[config.mk]
export PLATFORM = ihp-sg13g2
export DESIGN_NAME = mem_copy_engine
export DESIGN_NICKNAME = d
export VERILOG_FILES = /design/src/rtl/mem_copy_engine.sv
export SDC_FILE = /design/constraint.sdc
export NUM_CORES = 1
export LEC_CHECK = 0
export BUFFER_PORTS_ARGS = -buffer_cell sg13g2_buf_4
export CORE_MARGIN = 17
export CORE_UTILIZATION = 53
export CTS_CLUSTER_DIAMETER = 50
export DETAILED_ROUTE_END_ITERATION = 7
export GPL_TIMING_DRIVEN = 0
export PLACE_DENSITY = 0.77
export SLEW_MARGIN = 20
export SYNTH_ARGS = -nofsm -noshare
export SYNTH_HDL_FRONTEND = slang
export SYNTH_SLANG_ARGS = --single-unit
[constraint.sdc]
create_clock -name Clk -period 1.25 [get_ports Clk]
set_input_delay 0 -clock Clk [delete_from_list [all_inputs] [get_ports Clk]]
set_output_delay 0 -clock Clk [all_outputs]
set_load 0.005 [all_outputs]
[src/rtl/mem_copy_engine.sv]
// mem_copy_engine
//   Bus-master block copier for a single-port data memory. It copies Len bytes
//   from SrcAddr to DstAddr. Each byte takes one read cycle (RD) and then one
//   write cycle (WR), because the memory has a single shared address port.
//   Every output is registered, so the value driven in a cycle is derived from
//   that cycle's state.
//
//   Optional build macro MEM_COPY_OVERLAP_EN: when it is defined, a
//   destination that overlaps the tail of the source is copied in descending
//   order, which gives memmove semantics. When it is undefined, the copy is
//   always ascending.
//
// Ports
//   Clk        rising-edge clock
//   Reset      asynchronous active-low reset
//   Start      copy request, accepted only while idle
//   SrcAddr    first source address, latched on an accepted Start
//   DstAddr    first destination address, latched on an accepted Start
//   Len        byte count (0 = no-op), latched on an accepted Start
//   MemAddr    memory address (source in RD, destination in WR, else 0)
//   MemWrEn    memory write enable, high only in WR
//   MemWrData  memory write data (buffered byte in WR, else 0)
//   MemRdData  combinational memory read data at MemAddr
//   Busy       high in RD, WR and DONE
//   Done       one-cycle completion pulse
module mem_copy_engine #(
    parameter int W = 8,
    parameter int A = 8
) (
    input  logic         Clk,
    input  logic         Reset,
    input  logic         Start,
    input  logic [A-1:0] SrcAddr,
    input  logic [A-1:0] DstAddr,
    input  logic [A-1:0] Len,
    output logic [A-1:0] MemAddr,
    output logic         MemWrEn,
    output logic [W-1:0] MemWrData,
    input  logic [W-1:0] MemRdData,
    output logic         Busy,
    output logic         Done
);

    localparam logic [A-1:0] ONE = A'(1);

    typedef enum logic [1:0] {S_IDLE, S_RD, S_WR, S_DONE} state_e;

    state_e       state_q, state_d;
    logic [A-1:0] src_q, src_d;
    logic [A-1:0] dst_q, dst_d;
    logic [A-1:0] cnt_q, cnt_d;
    logic [W-1:0] buf_q, buf_d;
    logic [A-1:0] addr_q, addr_d;
    logic [W-1:0] wdata_q, wdata_d;
    logic         wren_q, wren_d;
    logic         busy_q, busy_d;
    logic         done_q, done_d;
    logic [A-1:0] step;

`ifdef MEM_COPY_OVERLAP_EN
    logic desc_q, desc_d;
    logic overlap;

    // The extra top bit keeps SrcAddr+Len from wrapping, so a destination
    // that only overlaps "around" address 0 is not treated as overlapping.
    assign overlap = ({1'b0, DstAddr} > {1'b0, SrcAddr}) &&
                     ({1'b0, DstAddr} < ({1'b0, SrcAddr} + {1'b0, Len}));
    // Adding all-ones is a decrement in modulo-2**A arithmetic.
    assign step    = desc_q ? {A{1'b1}} : ONE;
`else
    assign step    = ONE;
`endif

    // NOTE: every variable gets a default before the case statement, so no
    // path leaves a variable unassigned and no latch is inferred.
    always_comb begin
        state_d = state_q;
        src_d   = src_q;
        dst_d   = dst_q;
        cnt_d   = cnt_q;
        buf_d   = buf_q;
`ifdef MEM_COPY_OVERLAP_EN
        desc_d  = desc_q;
`endif
        case (state_q)
            S_IDLE: begin
                if (Start) begin
                    cnt_d   = Len;
`ifdef MEM_COPY_OVERLAP_EN
                    desc_d  = overlap;
                    src_d   = overlap ? (SrcAddr + Len - ONE) : SrcAddr;
                    dst_d   = overlap ? (DstAddr + Len - ONE) : DstAddr;
`else
                    src_d   = SrcAddr;
                    dst_d   = DstAddr;
`endif
                    state_d = (Len == '0) ? S_DONE : S_RD;
                end
            end
            S_RD: begin
                buf_d   = MemRdData;
                state_d = S_WR;
            end
            S_WR: begin
                src_d   = src_q + step;
                dst_d   = dst_q + step;
                cnt_d   = cnt_q - ONE;
                state_d = (cnt_d == '0) ? S_DONE : S_RD;
            end
            S_DONE:  state_d = S_IDLE;
            default: state_d = S_IDLE;
        endcase

        // The outputs are registered from the next state, so they line up
        // with the state they describe, with no combinational path to a port.
        addr_d  = '0;
        wdata_d = '0;
        wren_d  = 1'b0;
        case (state_d)
            S_RD: addr_d = src_d;
            S_WR: begin
                addr_d  = dst_d;
                wdata_d = buf_d;
                wren_d  = 1'b1;
            end
            default: ;
        endcase
        busy_d = (state_d != S_IDLE);
        done_d = (state_d == S_DONE);
    end

    // NOTE: state elements use non-blocking assignments, so every register
    // updates from the values held before the edge, whatever the statement
    // order. The byte buffer is a single register, so resetting it is cheap
    // and keeps it deterministic.
    always_ff @(posedge Clk or negedge Reset) begin
        if (!Reset) begin
            state_q <= S_IDLE;
            src_q   <= '0;
            dst_q   <= '0;
            cnt_q   <= '0;
            buf_q   <= '0;
            addr_q  <= '0;
            wdata_q <= '0;
            wren_q  <= 1'b0;
            busy_q  <= 1'b0;
            done_q  <= 1'b0;
`ifdef MEM_COPY_OVERLAP_EN
            desc_q  <= 1'b0;
`endif
        end else begin
            state_q <= state_d;
            src_q   <= src_d;
            dst_q   <= dst_d;
            cnt_q   <= cnt_d;
            buf_q   <= buf_d;
            addr_q  <= addr_d;
            wdata_q <= wdata_d;
            wren_q  <= wren_d;
            busy_q  <= busy_d;
            done_q  <= done_d;
`ifdef MEM_COPY_OVERLAP_EN
            desc_q  <= desc_d;
`endif
        end
    end

    assign MemAddr   = addr_q;
    assign MemWrEn   = wren_q;
    assign MemWrData = wdata_q;
    assign Busy      = busy_q;
    assign Done      = done_q;

endmodule

==> PnR_summary.wiki, run 1 <==
{| class="wikitable"
! Metric !! Value
|-
| Final-layout worst hold slack || 0.01370 ns
|-
| Reg-to-reg slack, setup || slightly above 0.07 ns
|-
| Min-Delay Path Depth || 3
|-
| Endpoint required time on the critical path || 1.36 ns
|-
| Via count of the first global-routing pass || 2,156
|-
| Residual overflow from global routing || 0
|-
| Worst Path Max Fanout || 7
|-
| Yosys cell types || 33
|-
| Die outline area || 14,560 um^2
|-
| Final min period || 1.179 ns
|-
| Detailed-routing iteration count for the pre-antenna-repair pass || 4
|-
| Number of antenna violations at the first check in global routing || 0
|-
| Clock transition at the registers of the reported paths || 0.05 ns
|-
| Share of layout cells above drive strength 1 || 25.22%
|-
| Post-synthesis average cell area || between 15 and 20 um^2
|-
| Number of placement rows || 22
|-
| Wire length reported by the detailed router || 9.180 mm
|-
| Placeable Area || 7185 um^2
|-
| TritonCTS Buffers || 9
|-
| Largest area contributor in the netlist || sg13g2_dfrbpq_1
|-
| Final weighted congestion of routability-driven global placement || 0.4869
|-
| Data arrival, critical path || about 1.3 ns
|-
| Category of the worst setup path launch point || flop
|-
| Deepest clock path buffer count || 2
|-
| Pre-CTS setup slack || -0.1514 ns
|-
| Worst Tran Pin Value || 0.3605 ns
|-
| Total Nets Final || between 300 and 400
|-
| Cell count after synthesis || 230
|-
| Post-route insts no fill || 341
|-
| Routed vias/inst || 6.261
|-
| H-Tree Level Count || 3
|-
| Global-route wire length before repair || roughly 14 mm
|-
| Starting density of the core || 55.43%
|-
| Worst IR Drop VDD || 6745 uV
|-
| Ratio of final minimum period to clock period || 94.30%
|-
| RSZ-0062 raised after global routing || false
|-
| Routed length per placed instance || between 20 and 30 um
|-
| Post-synth top area share || a little under three fifths
|-
| Crit path capture type || flop
|-
| Detailed placement HPWL || roughly 6.6 mm
|-
| Count of routing violations after the opening detailed-route iteration || 159
|-
| Placed insts || 301
|-
| Number of max-fanout violations in the final report || 0
|-
| Clock latency on the worst-skew pair || 0.23 ns
|-
| # port buffers || 53
|-
| Worst clock skew on the final layout || 0.008654 ns
|-
| Vias || approximately 2,100
|-
| Largest net degree at the start of global routing || 9
|-
| Mapped cell area || roughly 4000 um^2
|-
| FF-to-FF path depth || 7
|-
| Number of warnings printed during yosys synthesis || 1
|-
| CTS tree || built
|-
| Final setup viols || 0
|-
| Hold Violations, Final || 0
|-
| Post-route worst setup slack || 0.07123 ns
|-
| Number of nets with antenna violations after detailed routing || 0
|-
| Vertical die dimension || 120.7 um
|-
| Total nets after synthesis || 265
|-
| Chip Width || 120.7 um
|-
| Clock root buffer master || sg13g2_buf_4
|-
| Maximum capacitance violations || 0
|-
| Total of fill cells in the finished design || between 300 and 400
|-
| Worst Setup Path Type || reg -> reg
|-
| Leakage dissipation || 149.0 nW
|-
| DRC || 0
|-
| Tapcell count || 0
|-
| Finished Core Util || between 70% and 80%
|-
| Power density over the cells || 1008 nW/um^2
|-
| Post-synthesis sequential area ratio || 55.36%
|-
| Clock Sink Count || 45
|-
| Leading cell types by total area after synthesis || sg13g2_dfrbpq_1, sg13g2_o21ai_1, sg13g2_a22oi_1
|-
| Class of the most critical hold timing path || in -> reg
|-
| N_diodes || 0
|-
| DP Area || 4883 um^2
|-
| GRT Util Overall || 8.959%
|-
| Max Freq || around 850 MHz
|-
| Count of pins on the block boundary || 54
|-
| Synth-to-layout area growth || 38.82%
|-
| Number of synthesized register bits || 45
|-
| Run status || finished, final reports clean
|-
| Post-Layout Inst Area || 5528 um^2
|-
| Final slew viol count || 0
|-
| Slew headroom || 85.62%
|}
==> worst paths after layout <==
check	from	to
max in group asynchronous	Reset	MemWrData[7]
min	Len[5]	cnt_q[5]
max	state_q[1]	MemAddr[7]
max reg2reg	state_q[1]	MemAddr[7]
min in group asynchronous	Reset	src_q[2]
min reg2reg	cnt_q[5]	cnt_q[5]
==> timing repair <==
| item | CTS | global route |
|---|---|---|
| pin swaps | 2 | 3 |
| gates cloned | 0 | 0 |
| endpoints found under the setup margin | 20 | 25 |
| setup buffers | 1 | 3 |
| hold buffers | 23 | 1 |
| endpoints found under the hold margin | 23 | 1 |
| gates resized for setup | 6 | 9 |
==> synth_stat cells, drive strengths merged <==
master  count
xnor2       3
buf        11
a21o        7
nor2       16
nand3       7
nand4       2
nand2      13
nor2b       3
nand3b      1
nor4        1
nand2b      7
or4         2
xor2        2
inv        15
and2       14
a22oi      15
or3         1
nor3        9
mux2        1
dfrbpq     45
or2         3
and3        2
a21oi      12
o21ai      35
a221oi      3
==> registers in the layout, summed over array words and instances (netlist names) <==
register / count
MemAddr: 8
MemWrData: 8
cnt_q: 8
dst_q: 8
src_q: 8
state_q: 2
Busy: 1
Done: 1
MemWrEn: 1
==> power by group <==
part	switching [W]	total (W)	internal, W
Sequential	0.000290	0.00307	0.00278
Combinational	0.000944	0.00192	0.000971
Clock	0.000316	0.000588	0.000272
==> cells by family (layout without fill, tap and decap cells) <==
family                 Yosys count  count (layout)  share of synthesized area (%)
AO/OA/AOI/OAI                   72              72                          18.12
AND/OR/NAND/NOR                 81              81                          18.91
multiplexers                     1               1                         0.4556
flip-flops                      45              45                          55.36
buffers and inverters           26             137                          5.331
XOR/XNOR                         5               5                          1.823
==> layout by cell type, fill, tap and decap left out, drive strengths merged, types with 9 or more instances in the layout <==
master | netlist | layout
a22oi | 15 | 15
a21oi | 12 | 12
and2 | 14 | 14
inv | 15 | 18
o21ai | 35 | 35
nand2 | 13 | 13
nor3 | 9 | 9
nor2 | 16 | 16
dlygate4sd3 | 0 | 24
buf | 11 | 95
dfrbpq | 45 | 45
==> layout make-up <==
type	count	area [um^2]	share of cell area, %
clock inverter	3	16.33	0.2954
multi-input combinational	159	1569	28.39
clock buffer	9	130.6	2.363
timing repair buffer	99	1395	25.24
buffer	11	125.2	2.265
inverter	15	87.09	1.575
sequential	45	2205	39.88
==> per-layer routing <==
layer | routed length [um] | part of all wire [%] | up-vias | global-route usage [%]
Metal4 | 607 | 6.6 | 6 | 0.2597
Metal3 | 3786 | 41 | 90 | 13.14
Metal2 | 4748 | 52 | 975 | 23.73
Metal1 | - | - | 1064 | -
Metal5 | 38 | 0.41 | - | 0
==> per-stage QoR <==
step | setup TNS [ns] | total power, W
after floorplan | 0 | 0.004050
after detailed placement | -1.800 | 0.004830
final | 0 | 0.005575
after global placement | 0 | 0.004706
after CTS | 0 | 0.005479
after global routing | 0 | 0.005898
==> worst max-delay path, stage by stage, from the launching register on <==
cell	delay [ns]
sg13g2_dfrbpq_1	0.19
sg13g2_buf_8	0.08
sg13g2_buf_1	0.07
sg13g2_nand2b_2	0.09
sg13g2_nor4_1	0.17
sg13g2_a22oi_1	0.20
sg13g2_and2_1	0.15
sg13g2_a21o_1	0.12
Note: power is estimated with default switching activity, not from simulation.
==> run 2: changes to the inputs <==
CORE_UTILIZATION = 55   (was 53)
PLACE_DENSITY = 0.79   (was 0.77)
clock period = 1.5 ns   (was 1.25 ns; I/O delays follow)
==> run 2 against run 1 <==
Net effect: routed wire length shrank 3.0%; first-iteration DRC count decreased by 26%; utilization fell by 0.45 points; via count fell by 4.1%; combinational power is 21% lower; sequential power down 17%; sequential cell count is the same; die area fell by 2.6%; clock power is 15% lower; register-to-register slack improved by 0.06 ns; worst setup slack better by 0.060 ns.
==> PnR_summary.wiki, run 2 (synthesis results as in run 1) <==
{| class="wikitable"
! Metric !! Value
|-
| Run status || finished, final reports clean
|-
| H-Tree Level Count || 3 (unchanged)
|-
| DRC || 0 (unchanged)
|-
| Setup Buffers After CTS || 0 (-1)
|-
| Clock Sink Count || 45 (unchanged)
|-
| Crit path capture type || flop
|-
| Launching instance or port of the critical path || state_q[1]
|-
| Top cell by count, worst path || sg13g2_buf_1
|-
| Chip Width || 119.1 um (-1.3%)
|-
| # port buffers || 53 (unchanged)
|-
| Max Used Layer || Metal4
|-
| Detailed placement HPWL || 6.543 mm (-0.21%)
|-
| Power density over the cells || 850.5 nW/um^2 (-16%)
|-
| Number of placement rows || 22 (unchanged)
|-
| Data arrival, critical path || 1.47 ns (+0.18 ns)
|-
| Deepest clock path buffer count || 2 (unchanged)
|-
| Final setup viols || 0 (unchanged)
|-
| Global-route wire length before repair || 14.14 mm (-1.1%)
|-
| Final min period || 1.368 ns (+0.1897 ns)
|-
| Vertical die dimension || 119.1 um (-1.3%)
|-
| Wire length reported by the detailed router || 8.908 mm (-3.0%)
|-
| Routed vias/inst || 6.132 (-2.1%)
|-
| Starting density of the core || 56.69% (+1.3 points)
|-
| Via count of the first global-routing pass || 2,135 (-0.97%)
|-
| Cells traversed along the worst timing path || buf_8 > nor2_1 > or2_1 > buf_4 > buf_1 > inv_4 > buf_2 > buf_1 > o21ai_1 > a22oi_1
|-
| Number of antenna violations at the first check in global routing || 0 (unchanged)
|-
| Post-Layout Inst Area || 5374 um^2 (-2.8%)
|-
| Largest net degree at the start of global routing || 9 (unchanged)
|-
| Max Freq || 730.8 MHz (-14%)
|-
| Count of routing violations after the opening detailed-route iteration || 117 (-26%)
|-
| Final weighted congestion of routability-driven global placement || 0.4832 (-0.76%)
|-
| Final slew viol count || 0 (unchanged)
|-
| CTS tree || built
|-
| Worst Setup Path Type || reg -> reg
|-
| Detailed-routing iteration count for the pre-antenna-repair pass || 4 (unchanged)
|-
| Share of layout cells above drive strength 1 || 23.65% (-1.6 points)
|-
| RSZ-0062 raised after global routing || false
|-
| Leakage dissipation || 145.7 nW (-2.2%)
|-
| Total negative setup slack || 0 ns (unchanged)
|-
| Maximum capacitance violations || 0 (unchanged)
|-
| N_diodes || 0 (unchanged)
|-
| Clock transition at the registers of the reported paths || 0.05 ns (about the same)
|-
| GRT Util Overall || 9.051% (+0.092 points)
|-
| FF-to-FF Start || state_q[1]
|-
| Clock latency on the worst-skew pair || 0.23 ns (about the same)
|-
| Number of max-fanout violations in the final report || 0 (unchanged)
|-
| Worst clock skew on the final layout || 0.004326 ns (-0.004328 ns)
|-
| Category of the worst setup path launch point || flop
|-
| Routed length per placed instance || 26.67 um (-0.93%)
|-
| Hold Violations, Final || 0 (unchanged)
|-
| Synth-to-layout area growth || 34.94%
|-
| Most frequent cells in the layout || sg13g2_buf_4, sg13g2_dfrbpq_1, sg13g2_o21ai_1, sg13g2_buf_1, sg13g2_dlygate4sd3_1
|-
| Clock root buffer master || sg13g2_buf_4
|-
| Worst Path Max Fanout || 8 (+1)
|-
| Worst Tran Pin Value || 0.3546 ns (-0.005890 ns)
|-
| Most common cell after layout, fill and taps aside || sg13g2_buf_4
|-
| Class of the most critical hold timing path || in -> reg
|-
| Total of fill cells in the finished design || 301 (-3.5%)
|-
| Critical path's largest stage delay || 0.20 ns (about the same)
|-
| Count of pins on the block boundary || 54 (unchanged)
|-
| CP max stage cell || sg13g2_buf_1
|-
| Worst IR Drop VDD || 12,750 uV (+89%)
|-
| Tapcell count || 0 (unchanged)
|-
| Endpoint required time on the critical path || 1.60 ns (+0.24 ns)
|-
| Ratio of final minimum period to clock period || 91.23% (-3.1 points)
|-
| TritonCTS Buffers || 9 (unchanged)
|-
| Vias || 2,048 (-4.1%)
|-
| DP Area || 4883 um^2 (unchanged)
|-
| Number of nets with antenna violations after detailed routing || 0 (unchanged)
|-
| Routed length on Metal4 || 208 um (-66%)
|-
| Residual overflow from global routing || 0 (unchanged)
|-
| Total Nets Final || 368 (-1.9%)
|-
| Startpoint of the worst hold path || DstAddr[3]
|-
| Wire length the detailed router placed on Metal2 || 4.820 mm (+1.5%)
|-
| Placeable Area || 7025 um^2 (-2.2%)
|-
| Detailed-routed wire length on Metal3 || 3.879 mm (+2.5%)
|-
| Slew headroom || 85.86% (+0.23 points)
|-
| Die outline area || 14,180 um^2 (-2.6%)
|}
[run 2: cell count changes in the layout (fill, tap and decap cells not counted), sizes merged]
cell         previous run  this run
buf                    95        91
dlygate4sd3            24        21
[run 2: per-stage QoR]
| step | hold slack, ns | std cells | power, W | worst slack (ns) | utilization, % |
|---|---|---|---|---|---|
| CTS | 0.0003426 | 330 | 0.004540 | 0.09590 | 75.54 |
| global placement | 0.1499 | 283 | 0.003912 | 0.3888 | 67.64 |
| detailed placement | 0.1502 | 301 | 0.004024 | 0.1141 | 69.50 |
| finish | 0.01315 | 334 | 0.004571 | 0.1316 | 76.50 |
| floorplan | 0.08654 | 230 | 0.003375 | 0.5199 | - |
| global route | 0.001668 | 334 | 0.004800 | 0.05107 | 76.50 |
[run 2: cell type report]
class | count | area (um^2) | share of cell area, %
Timing Repair Buffer | 92 | 1245 | 23.16
Inverter | 15 | 87.09 | 1.621
Clock inverter | 3 | 16.33 | 0.3038
Sequential cell | 45 | 2205 | 41.02
Multi-Input combinational cell | 159 | 1566 | 29.14
Buffer | 11 | 125.2 | 2.330
Clock buffer | 9 | 130.6 | 2.431
[run 2: final timing paths]
kind                                endpoint  slack [ns]  depth (start not counted)
worst min-delay path                dst_q[3]        0.01                          3
worst max register to register      dst_q[5]        0.13                         10
min in group asynchronous           src_q[2]        0.25                          3
worst min register to register      cnt_q[5]        0.30                          2
max in group asynchronous       MemWrData[1]        0.70                          5
worst max-delay path                dst_q[5]        0.13                         10
[run 2: what timing repair did]
action                     in CTS  in global routing
hold buffers                   17                  4
gates resized for setup         0                  1
setup endpoints to repair       0                  1
hold endpoints to repair       17                  4
[run 2: critical path, delay by kind of cell, from the launching register on]
kind	cells	cell delay, ns
AOI/OAI and AO/OA	2	0.16
buffers and inverters	6	0.74
DFF	1	0.18
and+or+nand+nor	2	0.16
[run 2: where the power goes]
part	switching, W	total, W	internal [W]
registers	0.000235	0.00255	0.00232
logic	0.000788	0.00152	0.000732
clock network	0.000272	0.000499	0.000227
total	0.00129	0.00457	0.00328
[run 2: per-layer routing]
metal,track usage (%),vias up
Metal5,0,-
Metal4,0,0
Metal3,13.73,47
Metal2,23.71,950
Metal1,-,1051
==> run 3: changes to the inputs <==
SETUP_SLACK_MARGIN = 0.5   (was unset)
==> run 3 against run 2 <==
Net effect: routed wire length rose by 32%; via count rose by 22%; clock power rose by 4.0%; global-route usage rose by 0.71 points; utilization rose by 12 points; critical endpoint is now MemAddr[2]; clock skew rose by 0.0039 ns; first-iteration DRC count rose by 73%; count of clock-buffer cells in the layout did not move; critical path type unchanged; critical path depth fell by 2; non-clock buffer count rose by 45.
==> PnR_summary.wiki, run 3 (synthesis results as in run 1) <==
{| class="wikitable"
! Metric !! Value
|-
| H-Tree Level Count || 3 (unchanged)
|-
| Total Nets Final || 413 (+12%)
|-
| CP max stage cell || sg13g2_a22oi_1
|-
| Top cell by count, worst path || sg13g2_buf_8
|-
| Worst IR Drop VDD || 9457 uV (-26%)
|-
| Routed vias/inst || 6.594 (+7.5%)
|-
| Class of the most critical hold timing path || in -> reg
|-
| Routed length per placed instance || 31.04 um (+16%)
|-
| Share of layout cells above drive strength 1 || 31.13% (+7.5 points)
|-
| Layer with the highest usage || Metal2
|-
| Number of nets with antenna violations after detailed routing || 0 (unchanged)
|-
| Deepest clock path buffer count || 2 (unchanged)
|-
| Clock Sink Count || 45 (unchanged)
|-
| Run status || finished, final reports clean
|-
| Metal3 track utilization from global routing || 13.99% (+0.25 points)
|-
| Via count of the first global-routing pass || 2,236 (+4.7%)
|-
| GRT Util Overall || 9.758% (+0.71 points)
|-
| Category of cells accounting for the largest share of critical-path delay || compound AO/OA/AOI/OAI gates
|-
| Metal2 usage || 26.44% (+2.7 points)
|-
| Vias || 2,499 (+22%)
|-
| # port buffers || 53 (unchanged)
|-
| Total negative setup slack || 0 ns (unchanged)
|-
| Final min period || 1.218 ns (-0.1502 ns)
|-
| Count of routing violations after the opening detailed-route iteration || 202 (+73%)
|-
| Power density over the cells || 883.4 nW/um^2 (+3.9%)
|-
| DRC || 0 (unchanged)
|-
| Critical path's largest stage delay || 0.21 ns (about the same)
|-
| Number of antenna violations at the first check in global routing || 0 (unchanged)
|-
| TritonCTS Buffers || 9 (unchanged)
|-
| Worst clock skew on the final layout || 0.008238 ns (+0.003912 ns)
|-
| Data arrival, critical path || 1.31 ns (-0.16 ns)
|-
| Starting density of the core || 56.69% (unchanged)
|-
| Most frequent cells in the layout || sg13g2_buf_4, sg13g2_buf_1, sg13g2_dfrbpq_1, sg13g2_o21ai_1, sg13g2_dlygate4sd3_1
|-
| Number of max-fanout violations in the final report || 0 (unchanged)
|-
| Ratio of final minimum period to clock period || 81.22% (-10 points)
|-
| Post-route worst setup slack || 0.2817 ns (+0.1502 ns)
|-
| Residual overflow from global routing || 0 (unchanged)
|-
| Maximum capacitance violations || 0 (unchanged)
|-
| Pre-CTS setup slack || 0.1141 ns (unchanged)
|-
| Die outline area || 14,180 um^2 (unchanged)
|-
| RSZ-0062 raised after global routing || true
|-
| Final slew viol count || 0 (unchanged)
|-
| Clock latency on the worst-skew pair || 0.24 ns (about the same)
|-
| Leakage dissipation || 124.7 nW (-14%)
|-
| Final weighted congestion of routability-driven global placement || 0.4832 (unchanged)
|-
| Detailed placement HPWL || 6.543 mm (unchanged)
|-
| Global-route wire length before repair || 15.16 mm (+7.2%)
|-
| Count of pins on the block boundary || 54 (unchanged)
|-
| Max Freq || 820.8 MHz (+12%)
|-
| Worst Setup Path Type || reg -> reg
|-
| CTS tree || built
|-
| Vertical die dimension || 119.1 um (unchanged)
|-
| Worst Tran Pin Value || 0.2538 ns (-0.1008 ns)
|-
| Final setup viols || 0 (unchanged)
|-
| Chip Width || 119.1 um (unchanged)
|-
| GRT Metal4 Usage || 0.2024% (+0.20 points)
|-
| Worst Path Max Fanout || 8 (unchanged)
|-
| Clock root buffer master || sg13g2_buf_4
|-
| Buffers plus inverters on the worst setup path || 3 (-3)
|-
| Detailed-routing iteration count for the pre-antenna-repair pass || 4 (unchanged)
|-
| Clock transition at the registers of the reported paths || 0.05 ns (about the same)
|-
| Endpoint required time on the critical path || 1.59 ns (about the same)
|-
| Category of the worst setup path launch point || flop
|-
| Largest net degree at the start of global routing || 9 (unchanged)
|-
| Synth-to-layout area growth || 56.08%
|-
| Hold Violations, Final || 0 (unchanged)
|-
| Placeable Area || 7025 um^2 (unchanged)
|-
| Wire length reported by the detailed router || 11.77 mm (+32%)
|-
| N_diodes || 0 (unchanged)
|-
| Number of placement rows || 22 (unchanged)
|-
| Cells traversed along the worst timing path || buf_8 > nand2b_2 > buf_8 > buf_16 > nor3_2 > a22oi_1 > nand2_2 > o21ai_1
|-
| Crit path capture type || flop
|-
| Tapcell count || 0 (unchanged)
|-
| Slew headroom || 89.88% (+4.0 points)
|-
| Most common cell after layout, fill and taps aside || sg13g2_buf_4
|}
==> run 3: cell count changes in the layout (fill, tap and decap cells not counted), sizes merged <==
cell | previous run | this run
buf | 91 | 136
==> run 3: per-stage QoR <==
step | instance area, um^2 | power, W | utilization (%) | hold WS (ns) | cells
6_report | 6216 | 0.005491 | 88.48 | 0.006435 | 379
5_1_grt | 6216 | 0.005716 | 88.48 | -0.01153 | 379
4_1_cts | 5639 | 0.004801 | 80.27 | 0.0001025 | 346
3_5_place_dp | 4883 | 0.004024 | 69.50 | 0.1502 | 301
3_3_place_gp | 4752 | 0.003912 | 67.64 | 0.1499 | 283
2_1_floorplan | 3983 | 0.003375 | - | 0.08654 | 230
==> run 3: what timing repair did <==
action / 4_1_cts / 5_1_grt
hold buffers: 17 / 4
hold endpoints to repair: 17 / 4
endpoints found under the setup margin: 42 / 39
resized for setup: 32 / 34
pin swaps: 14 / 14
setup buffers: 16 / 29
==> run 3: cell type report <==
class | instances | area (um^2)
flip-flops and latches | 45 | 2214
plain buffers | 11 | 188.7
inverters | 15 | 112.5
multi-input cells | 159 | 1629
repair buffers | 137 | 1925
fillers | 190 | 809.2
clock buffers | 9 | 130.6
clock inverters | 3 | 16.33
==> run 3: routing by layer <==
layer	vias up	wire [um]	share of wire, %
Metal3	166	4725	40
Metal2	1188	5924	50
Metal5	-	50	0.42
Metal1	1136	-	-
Metal4	9	1063	9.0
==> run 3: path summary, 6_finish.rpt <==
path / depth (start not counted) / endpoint / from / slack (ns)
max: 8 / MemAddr[2] / state_q[1] / 0.28
min: 3 / dst_q[3] / DstAddr[3] / 0.006
max reg2reg: 8 / MemAddr[2] / state_q[1] / 0.28
min reg2reg: 2 / cnt_q[5] / cnt_q[5] / 0.30
max in group asynchronous: 5 / MemAddr[2] / Reset / 0.68
min in group asynchronous: 3 / src_q[2] / Reset / 0.24
==> run 3: report_power, final <==
part	switching, W	internal, W
logic	0.00109	0.00128
clock network	0.000292	0.000227
registers	0.000272	0.00233
==> run 3: worst register-to-register path, stage delays in order (launching register included) <==
cell	delay, ns
sg13g2_dfrbpq_1	0.19
sg13g2_buf_8	0.09
sg13g2_nand2b_2	0.09
sg13g2_buf_8	0.08
sg13g2_buf_16	0.07
sg13g2_nor3_2	0.03
sg13g2_a22oi_1	0.21
sg13g2_nand2_2	0.17
sg13g2_o21ai_1	0.15
